==> config.mk <==
export PLATFORM = ihp-sg13g2
export DESIGN_NAME = lsu_ctrl
export DESIGN_NICKNAME = d
export VERILOG_FILES = /design/src/rtl/lsu_ctrl.sv
export SDC_FILE = /design/constraint.sdc
export NUM_CORES = 1
export LEC_CHECK = 0
export ABC_AREA = 1
export BUFFER_PORTS_ARGS = -buffer_cell sg13g2_buf_2
export CAP_MARGIN = 25
export CORE_MARGIN = 18
export CORE_UTILIZATION = 44
export DETAILED_ROUTE_END_ITERATION = 7
export HOLD_SLACK_MARGIN = 0.12
export PLACE_DENSITY = 0.75
export RECOVER_POWER = 25
export SYNTH_ARGS = -nofsm -noshare
export SYNTH_HDL_FRONTEND = slang
export SYNTH_SLANG_ARGS = --single-unit
==> constraint.sdc <==
create_clock -name clk -period 1.2 [get_ports clk]
set_input_delay 0.24 -clock clk [delete_from_list [all_inputs] [get_ports clk]]
set_output_delay 0.24 -clock clk [all_outputs]
set_load 0.02 [all_outputs]
==> src/rtl/lsu_ctrl.sv <==
// rtl/lsu_ctrl.sv - load/store controller in front of an 8-byte-wide byte-addressed data memory
module lsu_ctrl #(
    parameter int unsigned MEM_BYTES = 524288
) (
    input  logic        clk,
    input  logic        reset,
    input  logic        req_valid,
    output logic        req_ready,
    input  logic        req_we,
    input  logic [1:0]  req_size,
    input  logic        req_signed,
    input  logic [31:0] req_addr,
    input  logic [63:0] req_wdata,
    output logic        resp_valid,
    output logic [63:0] resp_rdata,
    output logic        resp_err,
    output logic        mem_write_enable,
    output logic [31:0] mem_rw_addr,
    output logic [63:0] mem_rw_val,
    input  logic [63:0] mem_r_out
);

    localparam logic [2:0] S_IDLE     = 3'd0;
    localparam logic [2:0] S_LOAD     = 3'd1;
    localparam logic [2:0] S_RMW_READ = 3'd2;
    localparam logic [2:0] S_WRITE    = 3'd3;
    localparam logic [2:0] S_RESP     = 3'd4;

    // Highest start address whose full doubleword still lies inside memory.
    localparam logic [31:0] MAX_ADDR = 32'(MEM_BYTES - 8);

    logic [2:0]  state_q,  state_d;
    logic [31:0] addr_q,   addr_d;
    logic [1:0]  size_q,   size_d;
    logic        signed_q, signed_d;
    logic        we_q,     we_d;
    logic [63:0] wdata_q,  wdata_d;
    logic [63:0] merge_q,  merge_d;
    logic [63:0] rdata_q,  rdata_d;
    logic        err_q,    err_d;

    function automatic logic [63:0] extend(input logic [63:0] raw, input logic [1:0] size,
                                           input logic sgn);
        logic [63:0] v;
        case (size)
            2'd0:    v = {{56{sgn & raw[7]}},  raw[7:0]};
            2'd1:    v = {{48{sgn & raw[15]}}, raw[15:0]};
            2'd2:    v = {{32{sgn & raw[31]}}, raw[31:0]};
            default: v = raw;
        endcase
        return v;
    endfunction

    function automatic logic [63:0] merge(input logic [63:0] old, input logic [63:0] wd,
                                          input logic [1:0] size);
        logic [63:0] v;
        case (size)
            2'd0:    v = {old[63:8],  wd[7:0]};
            2'd1:    v = {old[63:16], wd[15:0]};
            2'd2:    v = {old[63:32], wd[31:0]};
            default: v = wd;
        endcase
        return v;
    endfunction

    always_comb begin
        state_d  = state_q;
        addr_d   = addr_q;
        size_d   = size_q;
        signed_d = signed_q;
        we_d     = we_q;
        wdata_d  = wdata_q;
        merge_d  = merge_q;
        rdata_d  = rdata_q;
        err_d    = err_q;
        case (state_q)
            S_IDLE: begin
                if (req_valid) begin
                    addr_d   = req_addr;
                    size_d   = req_size;
                    signed_d = req_signed;
                    we_d     = req_we;
                    wdata_d  = req_wdata;
                    rdata_d  = '0;
                    err_d    = 1'b0;
                    if (req_addr > MAX_ADDR) begin
                        err_d   = 1'b1;
                        state_d = S_RESP;
                    end else if (!req_we) begin
                        state_d = S_LOAD;
                    end else if (req_size == 2'd3) begin
                        merge_d = req_wdata;
                        state_d = S_WRITE;
                    end else begin
                        state_d = S_RMW_READ;
                    end
                end
            end
            S_LOAD: begin
                rdata_d = extend(mem_r_out, size_q, signed_q);
                state_d = S_RESP;
            end
            S_RMW_READ: begin
                merge_d = merge(mem_r_out, wdata_q, size_q);
                state_d = S_WRITE;
            end
            S_WRITE:  state_d = S_RESP;
            S_RESP:   state_d = S_IDLE;
            default:  state_d = S_IDLE;
        endcase
    end

    always_ff @(posedge clk or negedge reset) begin
        if (!reset) begin
            state_q  <= S_IDLE;
            addr_q   <= '0;
            size_q   <= '0;
            signed_q <= 1'b0;
            we_q     <= 1'b0;
            wdata_q  <= '0;
            merge_q  <= '0;
            rdata_q  <= '0;
            err_q    <= 1'b0;
        end else begin
            state_q  <= state_d;
            addr_q   <= addr_d;
            size_q   <= size_d;
            signed_q <= signed_d;
            we_q     <= we_d;
            wdata_q  <= wdata_d;
            merge_q  <= merge_d;
            rdata_q  <= rdata_d;
            err_q    <= err_d;
        end
    end

    // Write enable is a pure state decode so an async reset cuts it off mid-cycle.
    assign req_ready        = (state_q == S_IDLE);
    assign resp_valid       = (state_q == S_RESP);
    assign resp_err         = resp_valid & err_q;
    assign resp_rdata       = we_q ? '0 : rdata_q;
    assign mem_write_enable = (state_q == S_WRITE);
    assign mem_rw_addr      = addr_q;
    assign mem_rw_val       = merge_q;

endmodule

* After elaboration in Yosys (flattened, before gate mapping)
Index checks and enable logic that the tools add are counted.
Storage, ports and cells: register bits after elaboration 232, output and inout port bits 164, logic and storage cells 49
Cells by class: order comparisons 1, equal/unequal tests 11, muxes and demuxes 16, bitwise operators 4, reductions and logical operators 8
Operators by type and width (count):
- 2-to-1 mux 64 bit | 6
- case mux 64 bit (3 select lines) | 2
- case mux 64 bit (2 select lines) | 2
- > comparator 32 x 19 -> 1 bit (second input constant) | 1
- case mux 3 bit (3 select lines) | 1
- == test 3 x 2 -> 1 bit (second input constant) | 2
- 2-to-1 mux 3 bit | 2
- AND reduction 5 bit | 1
- bitwise AND 1 bit | 4
- == test 2 bit (second input constant) | 2
- != test 2 x 1 -> 1 bit (second input constant) | 2
- != test 2 bit (second input constant) | 2
- AND reduction 2 bit | 2
- nonzero test 2 bit | 2
- == test 3 x 1 -> 1 bit (second input constant) | 1
- == test 3 bit (second input constant) | 1
- zero test 3 bit | 1
- == test 2 x 1 -> 1 bit (second input constant) | 1
- zero test 2 bit | 1
- 2-to-1 mux 1 bit | 2
- 2-to-1 mux 2 bit | 1
- OR reduction 2 bit | 1

* Longest topological paths before layout
Gate-level depths: netlist of run 1.
word-level depth 6, mapped depth 12, mapped depth without buffers 10

* Worst setup path after synthesis of run 1
No wires, ideal clock.
kind register to register, start reg size_q[1], end reg rdata_q[34], library setup time 126 ps, arrival time 945 ps, slack 128 ps, stages on the path, launching flop included 11, clock period less this slack 1072 ps, path through dfrbpq_1 > buf_8 > nor2_2 > buf_8 > nand3_1 > buf_4 > nand3_1 > buf_8 > buf_16 > a22oi_1 > o21ai_1
Between the ends: cells in the longest elaborated chain, start to end 3, elaborated cells on any way between the ends 5
Ends and longest elaborated chain:
- start, declared | line 34 | logic [1:0] size_q, size_d;
- start signal, assigned | line 127 | size_q <= size_d;
- == test 2 bit, or another cell as far along | line 45 | case (size)
- case mux 64 bit (3 select lines) (*) | line 45
- case mux 64 bit (2 select lines) (*) | line 76 | case (state_q)
- end signal, assigned | line 132 | rdata_q <= rdata_d;
- end, declared | line 39 | logic [63:0] rdata_q, rdata_d;
Every way passes the cells marked *; elsewhere a longest branch is shown, timed or not. A chain may end at the register's enable or synchronous reset.

* Worst setup path in the final report of run 1
start reg state_q[1], end reg merge_q[21] (netlist: mem_rw_val[21])
Between the ends: cells in the longest elaborated chain, start to end 3, elaborated cells on any way between the ends 9
Ends and longest elaborated chain:
- start, declared | line 32 | logic [2:0] state_q, state_d;
- start signal, assigned | line 125 | state_q <= state_d;
- zero test 3 bit or == test 3 x 2 -> 1 bit (tied branches) | line 76
- != test 2 x 1 -> 1 bit (no line), or another cell as far along
- AND reduction 5 bit (no line)
- end signal, assigned | line 131 | merge_q <= merge_d;
- end, declared | line 38 | logic [63:0] merge_q, merge_d;
Parallel ways exist; a longest one is shown, timed or not.

==> results of run 1 <==
[registers in the layout, summed over array words and instances (netlist names)]
signal,count
size_q,2
wdata_q,64
mem_rw_addr,32
we_q,1
signed_q,1
rdata_q,64
state_q,3
err_q,1
mem_rw_val,64
[layer usage]
layer | share of wire [%] | vias up | wire length [um]
Metal1 | - | 5587 | -
Metal2 | 53 | 5067 | 29500
Metal3 | 43 | 364 | 23700
Metal4 | 4.6 | 2 | 2560
Metal5 | 0.034 | - | 19
[per-stage QoR]
step / setup TNS, ns / setup WS, ns / cells / hold WS [ns] / utilization, %
5_1_grt: -9.28 / -0.130 / 1867 / 0.122 / 63.1
6_report: -2.02 / -0.0581 / 1867 / 0.145 / 63.1
4_1_cts: -0.100 / -0.0374 / 1850 / 0.121 / 60.0
3_3_place_gp: -13.05 / -0.227 / 1778 / 0.274 / 54.9
3_5_place_dp: -15.43 / -0.269 / 1778 / 0.277 / 54.9
2_1_floorplan: 0 / 0.128 / 1288 / 0.265 / -
[cell type report]
| cell class | instances | area, um^2 |
|---|---|---|
| Multi-Input combinational cell | 844 | 8120 |
| Timing Repair Buffer | 637 | 7740 |
| Clock buffer | 41 | 1660 |
| Fill cell | 2270 | 17300 |
| Inverter | 113 | 648 |
| Sequential cell | 232 | 11400 |
[where the power goes]
| group | switching [uW] | internal [uW] |
|---|---|---|
| Combinational | 5020 | 4700 |
| Sequential | 1100 | 14100 |
| Clock | 2290 | 4420 |
| Total | 8410 | 23200 |
[synth_stat cells (17+ instances only)]
library cell  number
nor2_1            96
o21ai_1          114
nor2b_1           35
dfrbpq_1         232
a21oi_1           98
nand2b_1          17
buf_2             45
nand2_1          261
a22oi_1           72
buf_1             27
mux2_1            53
nand3_1           73
inv_1            107
[timing repair]
| action | CTS | global route |
|---|---|---|
| endpoints found under the hold margin | 26 | 0 |
| resized for setup | 43 | 209 |
| pin swaps | 3 | 41 |
| hold buffers | 26 | 0 |
| setup buffers | 5 | 18 |
| endpoints found under the setup margin | 164 | 157 |
[kinds of logic (layout without fill, tap and decap cells)]
group | Yosys count | after routing | share of synthesized area, %
AO/OA/AOI/OAI | 293 | 293 | 13.5
buffers and inverters | 212 | 791 | 8.93
flip-flops | 232 | 232 | 54.3
multiplexers | 53 | 53 | 4.60
AND/OR/NAND/NOR | 498 | 498 | 18.7
[worst max-delay path: cells and delay by family (launching register included)]
family / cells / cell delay (ns)
compound gates: 1 / 0.15
buf+inv: 3 / 0.28
flops: 1 / 0.19
simple gates: 7 / 0.51
[worst max path at each step]
stage                            from                         end  slack (ns)  cells after the start
2_1_floorplan   size_q[1]$_DFFE_PN0P_     rdata_q[34]$_DFFE_PN0P_        0.13                     10
3_3_place_gp             req_addr[27]  mem_rw_val[16]$_DFFE_PN0P_       -0.23                     11
3_5_place_dp             req_addr[27]  mem_rw_val[27]$_DFFE_PN0P_       -0.27                     11
4_1_cts        state_q[2]$_DFFE_PN0P_                    resp_err       -0.04                      4
5_1_grt        state_q[1]$_DFFE_PN0P_  mem_rw_val[11]$_DFFE_PN0P_       -0.13                     11
6_report       state_q[1]$_DFFE_PN0P_  mem_rw_val[21]$_DFFE_PN0P_       -0.06                     11
==> impl_metrics.toml, run 1 <==
[run_status]
status = "complete, but fails checks"
violations = "negative setup slack"

[sta]
fin_skew_ns = 0.00569
drv_fanout = 0
drv_slew = 0
layout_setup_ws_ns = -0.0581
period_share_pct = 105
finalSetupViolations = 63
post-route-min-period_ns = 1.26
hold_viol_final = 0
rsz0062_at_grt = "yes"
tightest_slew_ns = 0.266
slew_headroom_pct = 89.4
max_freq_ghz = 0.795

[final_layout]
drive_gt1_share_pct = 35.2
most-common-layout-cells = "buf_2, dfrbpq_1, nand2_1"
finalNetCount = 2033
final_common_cell = "buf_2"
antennaDiodeCount = 0
finalInstanceArea_um2 = 29600
area_delta_synth_final_pct = 41.3

[worst_setup_path]
reg2reg_depth = 11
max_stage_delay_ns = 0.19
critPathSlowestCell = "dfrbpq_2"
crit_required_ns = 1.37
cp_max_fo = 7
worstSetupEndpointType = "register"
cp_data_arrival_time_ns = 1.43
worstSetupStartpointType = "register"
crit_chain = "nor2_2 -> nand2_2 -> nor2_2 -> nand2b_1 -> a21oi_2 -> nand2_2 -> buf_2 -> buf_16 -> buf_16 -> nand2_1 -> nand2_1"
timing.rr.start = "state_q[1]$_DFFE_PN0P_"
r2r_end = "mem_rw_val[21]$_DFFE_PN0P_"
crit_type = "register to register"
r2r_slack_ns = -0.06

[synthesis]
synth.top_cell.area_share_pct = 54.3
ys_seq_area_share_pct = 54.3
synthFlopType = "dfrbpq_1"
avgSynthCellArea_um2 = 16.2
yosys.area.top_type = "dfrbpq_1"
synth_area_um2 = 20900
postSynthCellCount = 1288
ys_seq_elements = 232
ys_top_cells_by_area = "dfrbpq_1, nand2_1, o21ai_1, mux2_1, a21oi_1"
yosys_warnings = 1
syn_nets = 1455
synth_cell_types = 26

[clock_network]
cts_sinks = 232
cts_tree = "built"
clk_path_buf_depth = 3
clk_pin_slew_ns = 0.03
htree_levels = 3
clkLatencyLatePin_ns = 0.29
root_buffer = "buf_8"
cts_buffers = 38

[routing]
drc_errors = 0
vias = 11000
drt-wirelength-per-cell_um = 29.9
drtPass1Iterations = 5
drt-vias-per-instance = 5.90
drt_iter0_drc = 690
routed_wl_um = 55800
ant_nets = 0

[place]
placed_area_um2 = 25700
dp_hpwl_um = 43600
port_buffers = 330
place_congestion = 0.584

[worst_hold_path]
hold_path_class = "primary input to register"
hold_path_end = "wdata_q[2]$_DFFE_PN0P_"
whs_path_depth = 3
hp-start = "req_wdata[2]"

[run]
maxCapViolations = 0

[floorplanning]
die-area_um2 = 64500
ios = 331
rows = 57
die_h_um = 254
die_x_um = 254
start_util_pct = 44.6
tap_cells = 0
core_um2 = 46800

[global_routing]
metal4_usage_pct = 0.309
grt_pass1_wl_um = 79900
antenna_found_initial = 0
grt_pass1_vias = 11100
grt_max_degree = 9
use_metal3_pct = 16.7
metal2_usage_pct = 26.9
grt_usage_pct = 10.7
grt_overflow = 0
grt.busiest_layer = "Metal2"

[power_and_ir_drop]
power_uw = 31700
p_per_area_nw_per_um2 = 1070
power.leakage_uw = 1.36
ir_drop_mv = 55.9
Power figures use the tool's default switching activity.
==> inputs of run 2 (changes only) <==
--- a/config.mk
+++ b/config.mk
@@ -8,7 +8,7 @@
 export ABC_AREA = 1
 export BUFFER_PORTS_ARGS = -buffer_cell sg13g2_buf_2
 export CAP_MARGIN = 25
-export CORE_MARGIN = 18
+export CORE_MARGIN = 30
 export CORE_UTILIZATION = 44
 export DETAILED_ROUTE_END_ITERATION = 7
 export HOLD_SLACK_MARGIN = 0.12
==> impl_metrics.toml, run 2 (synthesis results as in run 1) <==
[final_layout]
area_delta_synth_final_pct = 40.5
antennaDiodeCount = 0
fill_cells = 2303
finalInstanceArea_um2 = 29400
final_common_cell = "buf_2"
most-common-layout-cells = "buf_2, dfrbpq_1, nand2_1"
drive_gt1_share_pct = 33.7
seqCellArea_um2 = 11400
finalNetCount = 2052
layout.cells.non_filler = 1886
multiInputGateArea_um2 = 8040

[power_and_ir_drop]
ir_drop_mv = 14.2
p_per_area_nw_per_um2 = 1080
power_uw = 31700
power.leakage_uw = 1.36

[place]
port_buffers = 330
placed_area_um2 = 25800
dp_hpwl_um = 49000
place_congestion = 0.584
dp_cells = 1796

[worst_hold_path]
hp-start = "req_wdata[32]"
whs_path_depth = 3
hold_path_class = "primary input to register"
hold_path_end = "wdata_q[32]$_DFFE_PN0P_"

[clock_network]
root_buffer = "buf_8"
htree_levels = 3
cts_buffers = 38
cts_tree = "built"
clk_path_buf_depth = 3
clk_pin_slew_ns = 0.03
clkLatencyLatePin_ns = 0.29
cts_sinks = 232

[floorplanning]
ios = 331
die-area_um2 = 77300
core_um2 = 46800
rows = 57
die_h_um = 278
die_x_um = 278
tap_cells = 0
start_util_pct = 44.6

[sta]
slew_headroom_pct = 88.3
drv_fanout = 0
rsz0062_at_grt = "yes"
tightest_slew_ns = 0.294
post-route-min-period_ns = 1.24
fin_skew_ns = 0.00662
finalSetupViolations = 3
drv_slew = 0
max_freq_ghz = 0.805
hold_viol_final = 0
hold_ws_ns = 0.143
period_share_pct = 103
layout_setup_ws_ns = -0.0419

[worst_setup_path]
crit_type = "register to output port"
crit_required_ns = 0.96
worstSetupStartpointType = "register"
startpoint = "state_q[0]$_DFFE_PN0P_"
reg2reg_depth = 10
cp_max_fo = 3
cp_data_arrival_time_ns = 1.00
worstSetupEndpointType = "output port"
r2r_slack_ns = -0.02
timing.rr.start = "state_q[2]$_DFFE_PN0P_"
r2r_end = "mem_rw_val[37]$_DFFE_PN0P_"

[global_routing]
grt_overflow = 0
grt_max_degree = 9
grt_pass1_vias = 11200
grt_pass1_wl_um = 85700
antenna_found_initial = 0
grt_usage_pct = 9.80

[run_status]
violations = "negative setup slack"
status = "complete, but fails checks"

[routing]
drc_errors = 0
routed_wl_um = 62000
ant_nets = 0
drt_iter0_drc = 670
drt-vias-per-instance = 6.05
drt-wirelength-per-cell_um = 32.9
vias = 11400
drtPass1Iterations = 6

[run]
maxCapViolations = 0
==> run 2: layout make-up <==
cell class                      instances  area share, %
Timing Repair Buffer                  656           26.1
Inverter                              113           2.16
Sequential cell                       232           38.7
Multi-Input combinational cell        844           27.4
Clock buffer                           41           5.66
==> run 2: worst max path at each step <==
stage	depth (start not counted)	slack, ns	endpoint
after detailed placement	10	-0.26	wdata_q[39]$_DFFE_PN0P_
final	4	-0.04	resp_err
after floorplan	10	0.13	rdata_q[34]$_DFFE_PN0P_
after global placement	13	-0.10	mem_rw_val[55]$_DFFE_PN0P_
after global routing	10	-0.10	mem_rw_val[37]$_DFFE_PN0P_
after CTS	9	-0.02	mem_rw_val[55]$_DFFE_PN0P_
==> run 2: report_power, final <==
group | internal [uW] | switching [uW]
logic | 4590 | 5240
registers | 14100 | 1060
clock network | 4420 | 2290
total | 23100 | 8600
==> run 2: worst max-delay path: stages, from the launching register on <==
cell	delay, ns
dfrbpq_2	0.19
buf_1	0.07
nor3_1	0.20
and2_1	0.13
buf_2	0.11
==> run 2: routing by layer <==
layer / part of all wire, % / wire length, um / GRT usage, %
Metal2: 53 / 33000 / 24.7
Metal4: 4.2 / 2620 / 0.328
Metal3: 43 / 26400 / 15.2
Metal5: 0.019 / 12 / 0
==> run 2: repair_timing <==
item                                    4_1_cts  5_1_grt
gates resized for setup                      32      195
pin swaps                                     2       36
hold buffers                                 22        2
endpoints found under the hold margin        22        2
endpoints found under the setup margin      102      204
setup buffers                                 5       20
==> run 2: metrics by stage <==
step / setup slack (ns) / util, % / TNS, ns
final: -0.0419 / 62.7 / -0.0618
after CTS: -0.0244 / 59.7 / -0.227
after global routing: -0.100 / 62.7 / -4.35
after floorplan: 0.128 / - / 0
after detailed placement: -0.256 / 55.0 / -13.35
after global placement: -0.105 / 54.9 / -5.09
==> inputs of run 3 (changes only) <==
--- a/config.mk
+++ b/config.mk
@@ -8,11 +8,13 @@
 export ABC_AREA = 1
 export BUFFER_PORTS_ARGS = -buffer_cell sg13g2_buf_2
 export CAP_MARGIN = 25
-export CORE_MARGIN = 30
-export CORE_UTILIZATION = 44
+export CELL_PAD_IN_SITES_DETAIL_PLACEMENT = 0
+export CELL_PAD_IN_SITES_GLOBAL_PLACEMENT = 2
+export CORE_MARGIN = 22
+export CORE_UTILIZATION = 34
 export DETAILED_ROUTE_END_ITERATION = 7
 export HOLD_SLACK_MARGIN = 0.12
-export PLACE_DENSITY = 0.75
+export PLACE_DENSITY = 0.87
 export RECOVER_POWER = 25
 export SYNTH_ARGS = -nofsm -noshare
 export SYNTH_HDL_FRONTEND = slang
==> impl_metrics.toml, run 3 (synthesis results as in run 1) <==
[run_status]
status = "complete, but fails checks"
violations = "negative setup slack"

[sta]
max_freq_ghz = 0.807
drv_slew = 0
drv_fanout = 0
fin_skew_ns = 0.00517
layout_setup_ws_ns = -0.0394
period_share_pct = 103
hold_viol_final = 0
post-route-min-period_ns = 1.24
slew_headroom_pct = 89.5
tightest_slew_ns = 0.262
rsz0062_at_grt = "yes"
finalSetupViolations = 31

[power_and_ir_drop]
p_sw_share_pct = 26.5
clockPowerShare_pct = 20.7
pwr-share-seq_pct = 46.6
ir_drop_mv = 87.5
p_switching_uw = 8650
power.leakage_uw = 2.15
power.internal_uw = 24000
share_comb_of_total_power_pct = 32.7
p_per_area_nw_per_um2 = 1050

[routing]
vias = 11000
drc_errors = 0
drt_iter0_drc = 537
drt-vias-per-instance = 5.70
drtPass1Iterations = 5
drt-wirelength-per-cell_um = 31.6
routed_wl_um = 60900
ant_nets = 0

[final_layout]
layout.cells.non_filler = 1927
antennaDiodeCount = 0
multiInputGateArea_um2 = 8140
most-common-layout-cells = "buf_2, dfrbpq_1, nand2_1"
seqCellArea_um2 = 11400
final_common_cell = "buf_2"
fill_cells = 3420
finalInstanceArea_um2 = 31100
finalNetCount = 2093
drive_gt1_share_pct = 35.9
area_delta_synth_final_pct = 48.8
final_util_pct = 51.2

[place]
placed_area_um2 = 25900
dp_hpwl_um = 48100
dp_cells = 1796
place_congestion = 0.585
place_ws_ns = -0.572
port_buffers = 330

[worst_setup_path]
reg2reg_depth = 10
r2r_slack_ns = -0.04
worstSetupEndpointType = "register"
cp.depth = 14
path_delay_family = "simple AND/OR/NAND/NOR gates"
timing.rr.start = "state_q[1]$_DFFE_PN0P_"
r2r_end = "mem_rw_val[13]$_DFFE_PN0P_"
startpoint = "req_addr[1]"
cp_max_fo = 8
crit_end = "mem_rw_val[13]$_DFFE_PN0P_"
cp_data_arrival_time_ns = 1.41
critPathSlowestCell = "nand3_1"
crit_chain = "buf_16 -> inv_8 -> nand3_1 -> buf_4 -> nor2b_2 -> nand2_2 -> nand2_2 -> nand2_2 -> buf_8 -> buf_16 -> buf_16 -> buf_16 -> nand3_1 -> nand2_2"
crit_required_ns = 1.37
crit_type = "primary input to register"
max_stage_delay_ns = 0.22
path_buf_inv = 7
worstSetupStartpointType = "primary input"

[floorplanning]
ios = 331
tap_cells = 0
die_h_um = 292
die-area_um2 = 85300
start_util_pct = 34.4
rows = 65
core_um2 = 60900
die_x_um = 292

[clock_network]
root_buffer = "buf_8"
cts_tree = "built"
cts_sinks = 232
clk_pin_slew_ns = 0.02
clkLatencyLatePin_ns = 0.29
htree_levels = 3
clk_path_buf_depth = 3
cts_buffers = 38

[global_routing]
grt_usage_pct = 9.00
grt_pass1_vias = 11500
antenna_found_initial = 0
grt_max_degree = 9
grt_overflow = 0
grt_pass1_wl_um = 87100

[worst_hold_path]
hold_path_class = "primary input to register"

[run]
maxCapViolations = 0
-- run 3: cell types whose count changed in the layout (fill, tap and decap cells not counted), moves of 6 or more --
| cell | previous run | this run |
|---|---|---|
| nor2_1 | 76 | 68 |
| nor2b_2 | 5 | 31 |
| nand2_2 | 73 | 64 |
| buf_1 | 157 | 171 |
| buf_4 | 21 | 30 |
| buf_16 | 52 | 68 |
| buf_8 | 78 | 117 |
| nor2_2 | 26 | 34 |
| nor2b_1 | 30 | 4 |
| buf_2 | 365 | 322 |
| nand2_1 | 193 | 202 |
| dlygate4sd3_1 | 24 | 30 |
-- run 3: worst reg2reg max path, stage delays in order (launching register included) --
cell and delay [ns]:
dfrbpq_2 0.19, nor2_2 0.07, nand2_2 0.10, nor2_2 0.09
nand2b_1 0.08, a21oi_2 0.12, buf_8 0.14, buf_16 0.09
buf_16 0.07, nand3_1 0.11, nand2_2 0.06
-- run 3: cell type report --
type	instances	share of cell area [%]
Inverter	113	2.17
Sequential cell	232	36.5
Timing Repair Buffer	697	29.8
Multi-Input combinational cell	844	26.2
Clock buffer	41	5.35
-- run 3: per-stage QoR --
| stage | hold WS (ns) | power, uW | TNS, ns |
|---|---|---|---|
| after detailed placement | 0.277 | 23700 | -31.38 |
| after global routing | 0.120 | 34100 | -5.88 |
| after floorplan | 0.265 | 19800 | 0 |
| after global placement | 0.275 | 23500 | -21.87 |
| final | 0.144 | 32700 | -0.327 |
| after CTS | 0.120 | 31000 | -0.152 |
-- run 3: worst min-delay path by stage --
| stage | from | endpoint | slack (ns) | cells after the start |
|---|---|---|---|---|
| 2_1_floorplan | rdata_q[31]$_DFFE_PN0P_ | rdata_q[31]$_DFFE_PN0P_ | 0.27 | 2 |
| 3_3_place_gp | mem_rw_val[5]$_DFFE_PN0P_ | mem_rw_val[5]$_DFFE_PN0P_ | 0.27 | 2 |
| 3_5_place_dp | mem_rw_val[7]$_DFFE_PN0P_ | mem_rw_val[7]$_DFFE_PN0P_ | 0.28 | 2 |
| 4_1_cts | req_wdata[50] | wdata_q[50]$_DFFE_PN0P_ | 0.12 | 3 |
| 5_1_grt | req_wdata[21] | wdata_q[21]$_DFFE_PN0P_ | 0.12 | 2 |
| 6_report | req_wdata[33] | wdata_q[33]$_DFFE_PN0P_ | 0.14 | 3 |
-- run 3: power groups by stage --
stage | logic [uW] | registers, uW | clock network [uW]
floorplan | 4040 | 15800 | 0
global placement | 8360 | 15200 | 0
detailed placement | 8500 | 15200 | 0
CTS | 9050 | 15200 | 6840
global route | 11600 | 15400 | 7120
finish | 10700 | 15200 | 6760
-- run 3: routing by layer --
layer / global-route usage, % / up-vias / wire, um
Metal5: 0 / - / 0
Metal1: - / 5723 / -
Metal3: 14.5 / 206 / 26600
Metal4: 0.602 / 0 / 2020
Metal2: 21.7 / 5054 / 32200
-- run 3: timing repair --
| item | in CTS | in global routing |
|---|---|---|
| setup buffers | 45 | 32 |
| pin swaps | 9 | 76 |
| endpoints found under the setup margin | 128 | 256 |
| endpoints found under the hold margin | 29 | 1 |
| hold buffers | 29 | 1 |
| gates resized for setup | 79 | 285 |
